[src/rtl/bcd_down_timer_pkg.sv]
// Shared types and constants for the BCD countdown timer and its 7-segment decoder.
//   state_t     : timer state (IDLE, RUN, DONE)
//   SEG_*       : active-low {g..a} segment patterns for digits 0-9
//   SEG_BLANK   : all segments off
//   clamp_bcd() : limits a 4-bit code to a legal BCD digit (>9 -> 9)
package bcd_down_timer_pkg;

   localparam int unsigned DIGIT_W = 4;
   localparam int unsigned SEG_W   = 7;

   typedef enum logic [1:0] {
      IDLE = 2'd0,
      RUN  = 2'd1,
      DONE = 2'd2
   } state_t;

   localparam logic [SEG_W-1:0] SEG_0     = 7'b1000000;
   localparam logic [SEG_W-1:0] SEG_1     = 7'b1111001;
   localparam logic [SEG_W-1:0] SEG_2     = 7'b0100100;
   localparam logic [SEG_W-1:0] SEG_3     = 7'b0110000;
   localparam logic [SEG_W-1:0] SEG_4     = 7'b0011001;
   localparam logic [SEG_W-1:0] SEG_5     = 7'b0010010;
   localparam logic [SEG_W-1:0] SEG_6     = 7'b0000010;
   localparam logic [SEG_W-1:0] SEG_7     = 7'b1111000;
   localparam logic [SEG_W-1:0] SEG_8     = 7'b0000000;
   localparam logic [SEG_W-1:0] SEG_9     = 7'b0010000;
   localparam logic [SEG_W-1:0] SEG_BLANK = 7'b1111111;

   function automatic logic [DIGIT_W-1:0] clamp_bcd(input logic [DIGIT_W-1:0] d);
      return (d > 4'd9) ? 4'd9 : d;
   endfunction

endpackage

[src/rtl/bcd_down_timer_seg7.sv]
// Combinational BCD to active-low 7-segment decoder; codes above 9 blank the digit.
//   bcd   : 4-bit BCD digit in
//   seg_c : active-low segments {g..a}
module bcd_to_seg7
   import bcd_down_timer_pkg::*;
(
   input  logic [DIGIT_W-1:0] bcd,
   output logic [SEG_W-1:0]   seg_c
);

   always_comb begin
      seg_c = SEG_BLANK;
      case (bcd)
         4'd0:    seg_c = SEG_0;
         4'd1:    seg_c = SEG_1;
         4'd2:    seg_c = SEG_2;
         4'd3:    seg_c = SEG_3;
         4'd4:    seg_c = SEG_4;
         4'd5:    seg_c = SEG_5;
         4'd6:    seg_c = SEG_6;
         4'd7:    seg_c = SEG_7;
         4'd8:    seg_c = SEG_8;
         4'd9:    seg_c = SEG_9;
         default: seg_c = SEG_BLANK;
      endcase
   end

endmodule

[src/rtl/bcd_down_timer.sv]
// Two-digit BCD countdown timer with prescaled clock enable and 7-segment outputs.
//   clk, clr_n               : clock, synchronous active-low clear
//   load, preset_tens/units  : load (clamped) preset and return to IDLE
//   s_p                      : run(1)/pause(0) level
//   tens, units              : current BCD digits
//   done, expire             : DONE-state flag, one-cycle 01->00 pulse
//   Hex1, Hex0               : registered active-low segments of tens/units
module bcd_down_timer
   import bcd_down_timer_pkg::*;
#(
   parameter int unsigned TICK_DIV = 50000000
) (
   input  logic               clk,
   input  logic               clr_n,
   input  logic               load,
   input  logic [DIGIT_W-1:0] preset_tens,
   input  logic [DIGIT_W-1:0] preset_units,
   input  logic               s_p,
   output logic [DIGIT_W-1:0] tens,
   output logic [DIGIT_W-1:0] units,
   output logic               done,
   output logic               expire,
   output logic [SEG_W-1:0]   Hex1,
   output logic [SEG_W-1:0]   Hex0
);

   localparam int unsigned         CNT_W   = (TICK_DIV > 1) ? $clog2(TICK_DIV) : 1;
   localparam logic [CNT_W-1:0]    CNT_MAX = CNT_W'(TICK_DIV - 1);

   state_t            state;
   logic [CNT_W-1:0]  cnt;
   logic              tick_c;
   logic [SEG_W-1:0]  seg_tens_c;
   logic [SEG_W-1:0]  seg_units_c;

   // Clock enable: last prescaler count while running.
   assign tick_c = (state == RUN) && (cnt == CNT_MAX);

   bcd_to_seg7 u_seg_tens  (.bcd(tens),  .seg_c(seg_tens_c));
   bcd_to_seg7 u_seg_units (.bcd(units), .seg_c(seg_units_c));

   // Prescaler, FSM, digit registers and registered display outputs.
   always_ff @(posedge clk) begin
      if (!clr_n) begin
         state  <= IDLE;
         cnt    <= '0;
         tens   <= '0;
         units  <= '0;
         done   <= 1'b0;
         expire <= 1'b0;
         Hex1   <= SEG_0;
         Hex0   <= SEG_0;
      end else begin
         Hex1   <= seg_tens_c;
         Hex0   <= seg_units_c;
         expire <= 1'b0;
         if (load) begin
            tens  <= clamp_bcd(preset_tens);
            units <= clamp_bcd(preset_units);
            cnt   <= '0;
            state <= IDLE;
            done  <= 1'b0;
         end else begin
            case (state)
               IDLE: begin
                  cnt <= '0;
                  if (s_p && ({tens, units} != 8'h00)) state <= RUN;
               end
               RUN: begin
                  if (!s_p) begin
                     // Pause discards the partial prescaler period.
                     state <= IDLE;
                     cnt   <= '0;
                  end else if (tick_c) begin
                     cnt <= '0;
                     if (units == 4'd0) begin
                        units <= 4'd9;
                        tens  <= tens - 4'd1;
                     end else begin
                        units <= units - 4'd1;
                     end
                     if ((tens == 4'd0) && (units == 4'd1)) begin
                        state  <= DONE;
                        done   <= 1'b1;
                        expire <= 1'b1;
                     end
                  end else begin
                     cnt <= cnt + CNT_W'(1);
                  end
               end
               DONE: cnt <= '0;
               default: begin
                  state <= IDLE;
                  cnt   <= '0;
               end
            endcase
         end
      end
   end

endmodule
[config.mk]
export PLATFORM = asap7
export DESIGN_NAME = bcd_down_timer
export DESIGN_NICKNAME = d
export VERILOG_FILES = /design/src/rtl/bcd_down_timer_pkg.sv /design/src/rtl/bcd_down_timer_seg7.sv /design/src/rtl/bcd_down_timer.sv
export SDC_FILE = /design/constraint.sdc
export NUM_CORES = 1
export LEC_CHECK = 0
export BUFFER_PORTS_ARGS = -buffer_cell BUFx4_ASAP7_75t_R
export CAP_MARGIN = 15
export CORE_MARGIN = 2
export CORE_UTILIZATION = 45
export CORNER = TC
export CTS_BUF_LIST = BUFx4_ASAP7_75t_R BUFx8_ASAP7_75t_R
export DETAILED_ROUTE_END_ITERATION = 8
export PLACE_DENSITY_LB_ADDON = 0.05
export SETUP_SLACK_MARGIN = 10.0
export SYNTH_ARGS = -nofsm -noshare
export SYNTH_HDL_FRONTEND = slang
export SYNTH_SLANG_ARGS = --single-unit
[constraint.sdc]
# times in ps, capacitances in fF
create_clock -name clk -period 380 [get_ports clk]
set_clock_uncertainty 15 [all_clocks]
set_input_delay 19 -clock clk [delete_from_list [all_inputs] [get_ports clk]]
set_output_delay 19 -clock clk [all_outputs]
set_load 2 [all_outputs]
==> Word-level counts from Yosys, hierarchy flattened <==
Memory sizes are Yosys's and may differ from the RTL's. A register that Yosys moved wholly into a read port is not among the register bits.
Index checks and enable logic that the tools add are counted.
{ "word_totals": {"reg_bits": 38, "romBits": 224, "inputBits": 12, "out_inout_bits": 24, "word_cells": 63, "n_memories": 2} }
{ "mem_list": {"columns": ["name", "depth", "width", "rd", "rd_ports_with_merged_regs", "wr", "line_no", "text"], "rows": [
  ["(name not given)", 16, 7, 1, 1, 0, "bcd_down_timer_seg7.sv:13", "case (bcd)"],
  ["(name not given)", 16, 7, 1, 1, 0, "bcd_down_timer_seg7.sv:13", null]
]} }
{ "classes": {"addsub": 3, "magnitude_cmp": 2, "eq_ne": 7, "muxes": 18, "bitwise_logic": 5, "reduce_logical": 20} }
{ "op_table": {"columns": ["cell", "count"], "rows": [
  ["$mux W4", 12],
  ["$add A26 B1 Y26 const B", 1],
  ["$eq A26 B26 Y1 const B", 1],
  ["$reduce_and A4 Y1", 3],
  ["$reduce_or A5 Y1", 2],
  ["$gt A4 B4 Y1 const B", 2],
  ["$logic_not A4 Y1", 2],
  ["$mux W2", 4],
  ["$reduce_bool A2 Y1", 4],
  ["$reduce_bool A8 Y1", 1],
  ["$sub A4 B1 Y4 const B", 2],
  ["$pmux W2 S3", 1],
  ["$not A1 Y1", 5],
  ["$eq A4 B1 Y1 const B", 1],
  ["$logic_and A1 B1 Y1", 3],
  ["$ne A3 B2 Y1 const B", 1],
  ["$ne A3 B3 Y1 const B", 1],
  ["$reduce_and A3 Y1", 1],
  ["$eq A2 B1 Y1 const B", 1],
  ["$eq A2 B2 Y1 const B", 1],
  ["$logic_not A1 Y1", 2],
  ["$logic_not A2 Y1", 1],
  ["$ne A2 B2 Y1 const B", 1],
  ["$reduce_or A2 Y1", 1],
  ["$mux W1", 1]
]} }

==> Logic depth before layout (Yosys ltp) <==
Gate-level depths: netlist of the first run.
{ "depth": {"depth_word": 6, "mapped_depth": 7, "ltp_nobuf": 5} }

==> By module <==
Synthesis of the first run repeated with hierarchy kept, for this count alone.
{ "unflattened": {"cells_unflattened": 334, "area_unflattened_um2": 42.078} }
{ "by_module_without_submodules": {"columns": ["module", "n_inst", "cells_each", "area_each_um2", "seq_area_each_um2"], "rows": [
  ["bcd_down_timer", 1, 284, 36.333, 15.163],
  ["bcd_to_seg7", 2, 25, 2.872, 0.000]
]} }

==> Least setup slack after synthesis of the first run <==
Ideal clock, no wire load.
{ "synth_timing": {"kind": "register -> register", "start": "register cnt[0]", "end": "register cnt[22]", "setup_ps": 16.9, "arrival_ps": 311.6, "required_time_ps": 348.1, "setup_slack_ps": 36.6, "path_stages_with_launch": 8, "n_path_buf": 2, "synth_period_minus_slack_ps": 343.4, "cell_sequence": "DFFHQNx1 OR5x1 BUFx6f OR5x1 BUFx2 OR4x1 XOR2x2 AND2x2"} }
{ "synth_via": {"elab_chain_cells": 3, "elab_cells_between_ends": 4, "cone_classes": "add/sub: 1; eq/ne: 1; reduce/logical: 2"} }
{ "synth_lines": {"columns": ["item", "line_no", "text"], "rows": [
  ["start: declaration", "bcd_down_timer.sv:31", "logic [CNT_W-1:0] cnt;"],
  ["start signal: assignment", "bcd_down_timer.sv:88", "cnt <= cnt + CNT_W'(1);"],
  ["parallel branches: the longest is 3 deep, another holds $add A26 B1 Y26", null, null]
]} }
Parallel ways; which one is timed is not known.
A chain may end at the register's enable or synchronous reset.

==> Worst setup path in the final report of the first run <==
{ "layout_timing": {"start": "register cnt[1]", "end": "register cnt[22]"} }
Same word-level chain as after synthesis.

==> results.env, run 1 <==
GRT_PASS1_VIAS=2592
TIMING.FINAL.SETUP_VIOLATIONS=0
FIN_CELLS=438
PERIOD_MINUS_SLACK_PS=350
NUMBER_OF_CLOCK_SINKS=52
SYNTH.FF_LATCH_COUNT=52
STATUS='complete, no violations'
UTILIZATION_PCT=54.1
POST_DRT_WL_PER_CELL_UM=1.74
MAPPEDNETLISTAREA_UM2=40.6
SEQUENTIALPOWERSHARE_PCT=52.7
NUMBER_OF_PINS_WITH_NEGATIVE_MAX_SLEW_SLACK_IN_THE_FINAL_REPORT=0
TIGHTESTPINTRANSITION_PS=110
SYN-INSTANCE-COUNT=329
SWITCHING_SHARE_PCT=27.0
YS_WARN_COUNT=1
ROWS=34
WIRELENGTH_UM=760
DIE_H_UM=13.5
PIN_COUNT_OF_THE_BIGGEST_NET_ENTERING_GLOBAL_ROUTING=21
PLACE.GP.CONGESTION=0.540
R2R_CELLS=5
LATER_PIN_CLOCK_LATENCY_IN_THE_SKEW_REPORT_PS=60
INITIAL_DRC_COUNT=87
VIAS_PER_CELL=6.58
DP_HPWL_UM=565
M2_ROUTED_LENGTH_UM=312
INSERTEDDIODECOUNT=0
CTS_MAX_PATH_BUFFERS=2
TIMING.HOLD.WS_PS=6.13
FINAL_NETS=381
POST-ROUTE-WORST-SETUP-SLACK_PS=30.1
M4ROUTEDLENGTH_UM=47
LEAKAGEPOWER_nW=42.9
CLKSLEWWORSTSETUPHOLDPATHS_PS=30
IO-PIN-COUNT=36
SYNTHDISTINCTLIBCELLS=32
WIDTH_OF_THE_CHIP_UM=13.5
SETUP.WORST_PATH.START_CLASS='flip-flop'
POST_SYNTH.CELL_AREA_AVG_UM2=0.124
OVERFLOW=0
DETAILED_PLACE.AREA_UM2=45.5
PEAKVDDDROP_mV=1.90
WORSTPATHMAXFANOUT=10
CP.ARRIVAL_PS=384
POWER.SHARE.CLOCK_PCT=26.8
DETAIL_ROUTE.DRC_VIOLATIONS=0
LAYOUT.CELL_AREA.NON_FILLER_UM2=46.9
HTREEDEPTH=2
HOLD_VIOL=0
DRT_FIRST_PASS_ITERS=3
DRT.ANTENNA.VIOLATING_NETS=0
POST-PLACE-CELLS=423
DIE-AREA_UM2=182
PRE_CTS_WS_PS=30.3
FINAL_LAYOUT_SIZE_SUFFIX_GT1_SHARE_PCT=34.9
ROUTED-VIA-COUNT=2882
MAX_SLEW_MARGIN_PCT=65.8
MAX_CAP_VIOLS=0
PORT-BUFFER-COUNT=35
GRT_FIRST_PASS_WIRELENGTH_UM=1230
CORE_AREA_UM2=86.8
HOLD_PATH.CLASS='in2reg'
WORST-SETUP-PATH-TYPE='reg2reg'
P_TOTAL_mW=0.334
FIN_CRIT_SH_PCT=92.1
INTERNAL-POWER_mW=0.244
INITIAL_CORE_UTIL_PCT=46.9
NET-SWITCHING-POWER_mW=0.0904
ROOT_BUFFER='BUFx4_ASAP7_75t_R'
TOP_LAYER_USED='M5'
CTS_INSERTED_BUFFERS=5
YS_SEQ_AREA_SHARE_PCT=37.3
P_PER_AREA_nW_PER_UM2=7120
MAPPEDNETLISTNETS=341
ROUTED-WL-M3_UM=378
ACHIEVABLE_CLOCK_FREQUENCY_GHz=2.86
POWER.COMBINATIONAL.FRACTION_PCT=20.5
TRITONCTS='done'
RSZ0062_AT_GRT='false'
WORST_HOLD_PATH.NUM_CELLS=4
WORST-ENDPOINT-REQUIRED_PS=414
POST_SYNTH_TOP_FLOP='DFFHQNx1_ASAP7_75t_R'
CRIT_PATH_END_KIND='flip-flop'
SYNTH-ASYNC-RESET-RATIO_PCT=0
AREA_DELTA_SYNTH_FINAL_PCT=15.4
GROUTE.USAGE.OVERALL_PCT=5.08
FIN_SETUP_TNS_PS=0
==> cells in the mapped netlist, types with 2 or more instances <==
| cell | number | area (µm²) |
|---|---|---|
| XOR2x2_ASAP7_75t_R | 5 | 0.802 |
| DFFHQNx1_ASAP7_75t_R | 52 | 15.2 |
| BUFx2_ASAP7_75t_R | 17 | 1.24 |
| BUFx6f_ASAP7_75t_R | 2 | 0.292 |
| AOI21x1_ASAP7_75t_R | 3 | 0.350 |
| OR3x1_ASAP7_75t_R | 21 | 1.84 |
| AOI211x1_ASAP7_75t_R | 3 | 0.525 |
| XNOR2x2_ASAP7_75t_R | 4 | 0.642 |
| OR5x1_ASAP7_75t_R | 5 | 0.583 |
| NOR3x1_ASAP7_75t_R | 3 | 0.481 |
| OA31x2_ASAP7_75t_R | 2 | 0.437 |
| INVx1_ASAP7_75t_R | 39 | 1.71 |
| OR2x2_ASAP7_75t_R | 12 | 1.05 |
| AO32x1_ASAP7_75t_R | 2 | 0.233 |
| AND4x1_ASAP7_75t_R | 8 | 0.816 |
| AND3x1_ASAP7_75t_R | 32 | 2.80 |
| OR4x2_ASAP7_75t_R | 3 | 0.350 |
| OA211x2_ASAP7_75t_R | 8 | 0.933 |
| OA21x2_ASAP7_75t_R | 21 | 2.14 |
| NOR2x1_ASAP7_75t_R | 7 | 0.612 |
| OR4x1_ASAP7_75t_R | 9 | 0.919 |
| AO21x1_ASAP7_75t_R | 16 | 1.40 |
| OAI21x1_ASAP7_75t_R | 10 | 1.17 |
| AND2x2_ASAP7_75t_R | 10 | 0.875 |
| NAND2x1_ASAP7_75t_R | 28 | 2.45 |
==> layout by cell type, fill, tap and decap left out, types with 3 or more instances in the layout <==
master,n
DFFHQNx1_ASAP7_75t_R,52
INVx1_ASAP7_75t_R,39
BUFx2_ASAP7_75t_R,7
OR3x1_ASAP7_75t_R,21
XNOR2x2_ASAP7_75t_R,4
AND4x1_ASAP7_75t_R,8
AO21x1_ASAP7_75t_R,16
OR5x1_ASAP7_75t_R,5
AOI211x1_ASAP7_75t_R,3
OA21x2_ASAP7_75t_R,21
BUFx4_ASAP7_75t_R,40
AOI21x1_ASAP7_75t_R,3
OR4x1_ASAP7_75t_R,9
NOR2x1_ASAP7_75t_R,7
OR4x2_ASAP7_75t_R,3
OA211x2_ASAP7_75t_R,8
AND3x1_ASAP7_75t_R,32
NAND2x1_ASAP7_75t_R,28
OAI21x1_ASAP7_75t_R,10
NOR3x1_ASAP7_75t_R,3
AND2x2_ASAP7_75t_R,10
BUFx3_ASAP7_75t_R,11
OR2x2_ASAP7_75t_R,12
XOR2x2_ASAP7_75t_R,5
==> flip-flops by register name, summed over array words and instances (netlist names) <==
register and count:
Hex1 7, cnt 26, units 4, state 2
tens 4, done 1, expire 1, Hex0 7
==> cell type report <==
class                      count  area [µm²]
sequential                    52        15.2
clock buffer                   6       0.685
fill                         471        39.8
timing repair buffer          53        5.04
multi-input combinational    218        22.2
tap                           68        1.98
clock inverter                 2       0.175
inverter                      39        1.71
==> layer usage <==
metal / track usage (%) / up-vias
M7: 0 / -
M6: 0 / 0
M5: 1.48 / 0
M4: 1.46 / 28
M3: 10.5 / 126
M2: 11.1 / 1520
M1: - / 1208
==> what timing repair did <==
| action | 4_1_cts | 5_1_grt |
|---|---|---|
| setup buffers | 0 | 0 |
| resized for setup | 0 | 0 |
| hold endpoints to repair | 16 | 0 |
| hold buffers | 7 | 0 |
==> power groups by stage <==
stage	Clock, mW	Sequential (mW)	Combinational [mW]
global route	0.0960	0.177	0.0722
floorplan	0	0.180	0.0526
CTS	0.0915	0.176	0.0693
detailed placement	0	0.183	0.0678
global placement	0	0.183	0.0678
finish	0.0895	0.176	0.0685
==> cell families (layout without fill, tap and decap cells) <==
kind of cell | Yosys count | in the layout | synth area share, %
AOI/OAI and AO/OA | 67 | 67 | 18.4
DFF | 52 | 52 | 37.3
buffers and inverters | 59 | 100 | 8.18
and+or+nand+nor | 142 | 142 | 32.6
xor gates and xnor gates | 9 | 9 | 3.55
==> worst max-delay path, cell delays in order (launching register included) <==
cell and delay [ps]:
DFFHQNx1_ASAP7_75t_R 68, OR5x1_ASAP7_75t_R 61, OR5x1_ASAP7_75t_R 79, OR4x1_ASAP7_75t_R 56, XOR2x2_ASAP7_75t_R 38, AND2x2_ASAP7_75t_R 19
==> worst paths after layout <==
kind / from / endpoint / slack [ps]
setup reg to reg: cnt[1]$_SDFF_PP0_ / cnt[22]$_SDFF_PP0_ / 30
hold / removal: preset_units[1] / units[1]$_SDFFE_PN0P_ / 6
hold reg to reg: done$_SDFFE_PP0P_ / done$_SDFFE_PP0P_ / 37
setup / recovery: cnt[1]$_SDFF_PP0_ / cnt[22]$_SDFF_PP0_ / 30
Power figures use the tool's default switching activity.
==> inputs of run 2 (changes only) <==
--- a/config.mk
+++ b/config.mk
@@ -5,6 +5,7 @@
 export SDC_FILE = /design/constraint.sdc
 export NUM_CORES = 1
 export LEC_CHECK = 0
+export ABC_CLOCK_PERIOD_IN_PS = 380
 export BUFFER_PORTS_ARGS = -buffer_cell BUFx4_ASAP7_75t_R
 export CAP_MARGIN = 15
 export CORE_MARGIN = 2
@@ -12,6 +13,7 @@
 export CORNER = TC
 export CTS_BUF_LIST = BUFx4_ASAP7_75t_R BUFx8_ASAP7_75t_R
 export DETAILED_ROUTE_END_ITERATION = 8
+export HOLD_SLACK_MARGIN = 8.0
 export PLACE_DENSITY_LB_ADDON = 0.05
 export SETUP_SLACK_MARGIN = 10.0
 export SYNTH_ARGS = -nofsm -noshare
==> run 2 against run 1 <==
Utilization grew 0.34 points. Critical path depth stayed put. Global-route usage about the same. First-iteration DRC count increased by 32%. Worst hold slack improved by 4.3 ps. Non-clock buffer count is 4 higher. Register-to-register slack barely moved. Combinational power rose by 1%. Power is 0.29% higher. Sequential share of layout area shrank 0.20 points.
==> results.env, run 2 (synthesized netlist as in run 1, its figures left out) <==
GROUTE.USAGE.OVERALL_PCT=5.11  # +0.034 points
CORE_AREA_UM2=86.8  # unchanged
WHS_ENDPOINT='units[2]$_SDFFE_PN0P_'
WIRELENGTH_UM=764  # +0.53%
ACHIEVABLE_CLOCK_FREQUENCY_GHz=2.85  # -0.35%
STATUS='complete, no violations'
DIE-AREA_UM2=182  # unchanged
FINAL_CELL_MIX='DFFHQNx1_ASAP7_75t_R (52), BUFx4_ASAP7_75t_R (40), INVx1_ASAP7_75t_R (39)'
FINAL_NETS=385  # +1.0%
DP_HPWL_UM=565  # unchanged
CTS_MAX_PATH_BUFFERS=2  # unchanged
FIN_SETUP_TNS_PS=0  # unchanged
NUMBER_OF_PINS_WITH_NEGATIVE_MAX_SLEW_SLACK_IN_THE_FINAL_REPORT=0  # unchanged
FIN_CRIT_SH_PCT=92.4  # +0.33 points
CP.ARRIVAL_PS=385  # about the same
UTILIZATION_PCT=54.4  # +0.34 points
DETAIL_ROUTE.DRC_VIOLATIONS=0  # unchanged
MAX_FLOP_REGISTER='cnt'
PIN_COUNT_OF_THE_BIGGEST_NET_ENTERING_GLOBAL_ROUTING=21  # unchanged
CLKSLEWWORSTSETUPHOLDPATHS_PS=30  # about the same
RSZ0062_AT_GRT='false'
FINAL.FILL_COUNT=475  # +0.85%
GRT_PASS1_VIAS=2624  # +1.2%
POWER.SHARE.CLOCK_PCT=26.7  # about the same
TIGHTESTPINTRANSITION_PS=111  # +1.09 ps
HOLD_PATH.STARTPOINT='preset_units[2]'
CRITICAL_PATH.REG2REG.STARTPOINT='cnt[1]$_SDFF_PP0_'
TIMING.RR.END='cnt[22]$_SDFF_PP0_'
CRITICAL_PATH_BUF_INV_COUNT=0  # unchanged
CP_SLOWEST_STAGE_DELAY_PS=80  # about the same
SETUP.WORST_PATH.START_CLASS='flip-flop'
HTREEDEPTH=2  # unchanged
MAX_SLEW_MARGIN_PCT=65.4  # -0.34 points
INITIAL_CORE_UTIL_PCT=46.9  # unchanged
DRT_FIRST_PASS_ITERS=3  # unchanged
VIAS_PER_CELL=6.53  # -0.70%
P_PER_AREA_nW_PER_UM2=7100  # -0.33%
PERIOD_MINUS_SLACK_PS=351  # +1.24 ps
HOLD_VIOL=0  # unchanged
LEAKAGEPOWER_nW=43.3  # +0.75%
WORST-ENDPOINT-REQUIRED_PS=414  # about the same
REG2REG_SETUP_SLACK_PS=29  # about the same
ROUTED-VIA-COUNT=2888  # +0.21%
GRT_FIRST_PASS_WIRELENGTH_UM=1240  # +0.73%
INSERTEDDIODECOUNT=0  # unchanged
POWER.COMBINATIONAL.FRACTION_PCT=20.7  # +0.2 points
WORST-SETUP-PATH-TYPE='reg2reg'
WORST_PATH_DOMINANT_CELL_FAMILY='simple AND/OR/NAND/NOR gates'
TRITONCTS='done'
SEQUENTIALPOWERSHARE_PCT=52.6  # about the same
MAX_CAP_VIOLS=0  # unchanged
WORSTPATHMAXFANOUT=10  # unchanged
OVERFLOW=0  # unchanged
LAYOUT_TOP_REGISTERS='cnt: 26 flops, Hex0: 7 flops, Hex1: 7 flops'
LARGEST_REG_FLOPS=26  # unchanged
CTS_INSERTED_BUFFERS=5  # unchanged
PEAKVDDDROP_mV=1.90  # +0.14%
WIDTH_OF_THE_CHIP_UM=13.5  # unchanged
DIE_H_UM=13.5  # unchanged
POST_CTS.RESIZED_INSTANCES=0  # unchanged
R2R_CELLS=5  # unchanged
SWITCHING_SHARE_PCT=27.1  # about the same
TIMING.FINAL.SETUP_VIOLATIONS=0  # unchanged
MOSTFREQUENTLAYOUTCELL='DFFHQNx1_ASAP7_75t_R'
WORST_PATH_MAX_DELAY_CELL='OR5x1_ASAP7_75t_R'
CRIT_PATH_END_KIND='flip-flop'
LATER_PIN_CLOCK_LATENCY_IN_THE_SKEW_REPORT_PS=60  # about the same
IO-PIN-COUNT=36  # unchanged
DRT.ANTENNA.VIOLATING_NETS=0  # unchanged
LAYOUT.AREA.SEQ_UM2=15.2  # unchanged
PLACE.GP.CONGESTION=0.540  # unchanged
POST_DRT_WL_PER_CELL_UM=1.73  # -0.38%
HOLD_PATH.CLASS='in2reg'
NET-SWITCHING-POWER_mW=0.0907  # +0.37%
AREA_DELTA_SYNTH_FINAL_PCT=16.1
PORT-BUFFER-COUNT=35  # unchanged
INITIAL_DRC_COUNT=115  # +32%
WORST_HOLD_PATH.NUM_CELLS=4  # unchanged
WORST_PATH_MOST_REPEATED_CELL='OR5x1_ASAP7_75t_R'
MULTI_INPUT_GATE_AREA_UM2=22.2  # unchanged
TIMING.CRITICAL_PATH.CELLS='OR5x1 -> OR5x1 -> OR4x1 -> XOR2x2 -> AND2x2'
ROOT_BUFFER='BUFx4_ASAP7_75t_R'
ROWS=34  # unchanged
FINAL_LAYOUT_SIZE_SUFFIX_GT1_SHARE_PCT=35.6  # +0.70 points
INTERNAL-POWER_mW=0.244  # +0.26%
NUMBER_OF_CLOCK_SINKS=52  # unchanged
-- run 2: area by class of cell --
cell class                      count  share of cell area, %
Multi-Input combinational cell    218                   46.9
Sequential cell                    52                   32.1
Timing Repair Buffer               57                   11.3
Tap cell                           68                   4.20
Inverter                           39                   3.61
Clock buffer                        6                   1.45
Clock inverter                      2                  0.371
-- run 2: per-stage QoR --
| stage | setup slack, ps | cell area, µm² | hold slack [ps] | cells | total power [mW] |
|---|---|---|---|---|---|
| final | 28.9 | 47.2 | 10.5 | 442 | 0.335 |
| after global routing | 22.2 | 47.2 | 8.00 | 442 | 0.346 |
| after CTS | 29.9 | 47.2 | 8.71 | 442 | 0.338 |
| after detailed placement | 30.3 | 45.5 | 37.5 | 423 | 0.251 |
| after global placement | 33.4 | 45.5 | 37.6 | 423 | 0.251 |
| after floorplan | 36.6 | 40.6 | 18.3 | 329 | 0.233 |
-- run 2: power by group through the flow --
stage          logic [mW]  clock network, mW  registers [mW]
6_report           0.0695             0.0896           0.176
5_1_grt            0.0731             0.0960           0.177
4_1_cts            0.0701             0.0915           0.176
3_5_place_dp       0.0678                  0           0.183
3_3_place_gp       0.0678                  0           0.183
2_1_floorplan      0.0526                  0           0.180
-- run 2: worst register-to-register path, stage delays in order, from the launching register on --
cell and delay, ps:
DFFHQNx1_ASAP7_75t_R 68, OR5x1_ASAP7_75t_R 61, OR5x1_ASAP7_75t_R 80, OR4x1_ASAP7_75t_R 59
XOR2x2_ASAP7_75t_R 38, AND2x2_ASAP7_75t_R 19
-- run 2: how the worst max path moves through the flow --
stage                     slack, ps  cells after the start                 end               from
after floorplan                  37                      7  cnt[22]$_SDFF_PP0_  cnt[0]$_SDFF_PP0_
after detailed placement         30                      5  cnt[22]$_SDFF_PP0_  cnt[1]$_SDFF_PP0_
after global routing             22                      5  cnt[22]$_SDFF_PP0_  cnt[1]$_SDFF_PP0_
final                            29                      5  cnt[22]$_SDFF_PP0_  cnt[1]$_SDFF_PP0_
after CTS                        30                      5  cnt[22]$_SDFF_PP0_  cnt[1]$_SDFF_PP0_
after global placement           33                      5  cnt[22]$_SDFF_PP0_  cnt[1]$_SDFF_PP0_
-- run 2: timing repair --
action / 4_1_cts / 5_1_grt
endpoints found under the hold margin: 20 / 0
hold buffers: 11 / 0
setup buffers: 0 / 0
-- run 2: layer usage --
| layer | up-vias | GRT usage [%] | wire, µm |
|---|---|---|---|
| M7 | - | 0 | 0 |
| M6 | 0 | 0 | 0 |
| M1 | 1216 | - | - |
| M5 | 0 | 1.48 | 22 |
| M3 | 115 | 10.7 | 382 |
| M4 | 26 | 1.44 | 50 |
| M2 | 1531 | 11.1 | 308 |
==> inputs of run 3 (changes only) <==
--- a/config.mk
+++ b/config.mk
@@ -8,6 +8,8 @@
 export ABC_CLOCK_PERIOD_IN_PS = 380
 export BUFFER_PORTS_ARGS = -buffer_cell BUFx4_ASAP7_75t_R
 export CAP_MARGIN = 15
+export CELL_PAD_IN_SITES_DETAIL_PLACEMENT = 1
+export CELL_PAD_IN_SITES_GLOBAL_PLACEMENT = 1
 export CORE_MARGIN = 2
 export CORE_UTILIZATION = 45
 export CORNER = TC
==> run 3 against run 2 <==
Critical path depth unchanged. Die area did not move. Global-route usage grew 0.43 points. Critical path type unchanged. Critical endpoint unchanged.
==> results.env, run 3 (synthesized netlist as in run 1, its figures left out) <==
HOLD_PATH.CLASS='in2reg'
M4ROUTEDLENGTH_UM=42  # -16%
PEAKVDDDROP_mV=2.25  # +19%
IO-PIN-COUNT=36  # unchanged
HOLD_VIOL=0  # unchanged
LAYOUT.AREA.SEQ_UM2=15.2  # unchanged
MAX_SLEW_MARGIN_PCT=66.1  # +0.68 points
PLACE.GP.CONGESTION=0.551  # +2.0%
ROOT_BUFFER='BUFx4_ASAP7_75t_R'
CP.ARRIVAL_PS=387  # +2 ps
GRT_FIRST_PASS_WIRELENGTH_UM=1360  # +9.5%
CTS_MAX_PATH_BUFFERS=2  # unchanged
DETAIL_ROUTE.DRC_VIOLATIONS=0  # unchanged
PERIOD_MINUS_SLACK_PS=354  # +3.03 ps
LEAKAGEPOWER_nW=43.6  # +0.69%
PORT-BUFFER-COUNT=35  # unchanged
FIN_CRIT_SH_PCT=93.2  # +0.80 points
INITIAL_CORE_UTIL_PCT=46.9  # unchanged
DRT.ANTENNA.VIOLATING_NETS=0  # unchanged
VIAS_PER_CELL=6.58  # +0.69%
TIMING.HOLD.WS_PS=11.3  # +0.888 ps
STATUS='complete, no violations'
POST-ROUTE-WORST-SETUP-SLACK_PS=25.9  # -3.03 ps
CTS_INSERTED_BUFFERS=5  # unchanged
LATER_PIN_CLOCK_LATENCY_IN_THE_SKEW_REPORT_PS=59  # about the same
TIMING.FINAL.SETUP_VIOLATIONS=0  # unchanged
WORSTPATHMAXFANOUT=10  # unchanged
POST_DRT_WL_PER_CELL_UM=1.82  # +5.4%
P_TOTAL_mW=0.338  # +0.76%
MAX_CAP_VIOLS=0  # unchanged
FINAL_LAYOUT_SIZE_SUFFIX_GT1_SHARE_PCT=35.9  # +0.34 points
WIRELENGTH_UM=809  # +5.9%
MULTI_INPUT_GATE_AREA_UM2=22.2  # unchanged
PIN_COUNT_OF_THE_BIGGEST_NET_ENTERING_GLOBAL_ROUTING=21  # unchanged
CORE_AREA_UM2=86.8  # unchanged
CRIT_PATH_END_KIND='flip-flop'
ROWS=34  # unchanged
NUMBER_OF_PINS_WITH_NEGATIVE_MAX_SLEW_SLACK_IN_THE_FINAL_REPORT=0  # unchanged
DP_HPWL_UM=623  # +10%
CLKSLEWWORSTSETUPHOLDPATHS_PS=29  # about the same
SETUP.WORST_PATH.START_CLASS='flip-flop'
ROUTED-WL-M3_UM=400  # +4.7%
WIDTH_OF_THE_CHIP_UM=13.5  # unchanged
FINAL.FILL_COUNT=639  # +35%
RSZ0062_AT_GRT='false'
INITIAL_DRC_COUNT=49  # -57%
GROUTE.USAGE.OVERALL_PCT=5.55  # +0.43 points
NUMBER_OF_CLOCK_SINKS=52  # unchanged
FIN_SETUP_TNS_PS=0  # unchanged
UTILIZATION_PCT=54.6  # +0.22 points
FINAL_CELL_MIX='DFFHQNx1_ASAP7_75t_R (52), BUFx4_ASAP7_75t_R (41), INVx1_ASAP7_75t_R (39)'
WORST-ENDPOINT-REQUIRED_PS=413  # about the same
P_PER_AREA_nW_PER_UM2=7130  # +0.36%
ACHIEVABLE_CLOCK_FREQUENCY_GHz=2.82  # -0.85%
DIE_H_UM=13.5  # unchanged
OVERFLOW=0  # unchanged
INSERTEDDIODECOUNT=0  # unchanged
LAYOUT_TOP_REGISTERS='cnt: 26 flops, Hex0: 7 flops, Hex1: 7 flops'
M2_ROUTED_LENGTH_UM=342  # +11%
DRT_FIRST_PASS_ITERS=3  # unchanged
AREA_DELTA_SYNTH_FINAL_PCT=16.6
PRE_CTS_WS_PS=26.7  # -3.54 ps
ROUTED-VIA-COUNT=2921  # +1.1%
DIE-AREA_UM2=182  # unchanged
FINAL_NETS=387  # +0.52%
TRITONCTS='done'
GRT_PASS1_VIAS=2897  # +10%
MOSTFREQUENTLAYOUTCELL='DFFHQNx1_ASAP7_75t_R'
LARGEST_REG_FLOPS=26  # unchanged
WORST-SETUP-PATH-TYPE='reg2reg'
MAX_FLOP_REGISTER='cnt'
HTREEDEPTH=2  # unchanged
TIGHTESTPINTRANSITION_PS=108  # -2.19 ps
==> run 3: changes by cell type in the layout (fill, tap and decap cells not counted), sizes merged <==
cell  before  now
BUF       63   66
INV       41   40
==> run 3: what timing repair did <==
action / in CTS / in global routing
hold buffers: 11 / 0
gates resized for setup: 0 / 0
setup endpoints to repair: 0 / 0
setup buffers: 0 / 0
hold endpoints to repair: 20 / 0
==> run 3: worst paths after layout <==
kind	end	from	depth (start not counted)	slack, ps
hold reg to reg	done$_SDFFE_PP0P_	done$_SDFFE_PP0P_	1	38
setup reg to reg	cnt[22]$_SDFF_PP0_	cnt[1]$_SDFF_PP0_	5	26
setup / recovery	cnt[22]$_SDFF_PP0_	cnt[1]$_SDFF_PP0_	5	26
hold / removal	units[2]$_SDFFE_PN0P_	preset_units[2]	4	11
==> run 3: critical path, stage by stage (launching register included) <==
cell and delay, ps:
DFFHQNx1_ASAP7_75t_R 68, OR5x1_ASAP7_75t_R 64, OR5x1_ASAP7_75t_R 81, OR4x1_ASAP7_75t_R 57, XOR2x2_ASAP7_75t_R 38, AND2x2_ASAP7_75t_R 19
==> run 3: layout make-up <==
cell class              count  share of cell area, %
clock inverters             1                  0.185
clock buffers               7                   1.66
repair buffers             59                   11.6
well taps                  68                   4.18
multi-input cells         218                   46.8
inverters                  39                   3.60
flip-flops and latches     52                   32.0
==> run 3: power by group <==
part           switching (mW)  internal (mW)  leakage (nW)
combinational          0.0329         0.0392          31.0
sequential            0.00432          0.170          11.5
clock                  0.0522         0.0387          1.06
total                  0.0895          0.248          43.6
==> run 3: layer usage <==
layer  vias to the layer above  GRT usage [%]  part of all wire, %
M7                           -              0                    0
M6                           0              0                    0
M5                           0           1.43                  3.0
M4                          24           1.42                  5.2
M3                          97           11.5                   49
M2                        1580           12.4                   42
M1                        1220              -                    -
==> run 3: through the flow <==
| stage | instance area, µm² | std cells |
|---|---|---|
| after floorplan | 40.6 | 329 |
| after global placement | 45.7 | 425 |
| after detailed placement | 45.7 | 425 |
| after CTS | 47.4 | 444 |
| after global routing | 47.4 | 444 |
| final | 47.4 | 444 |
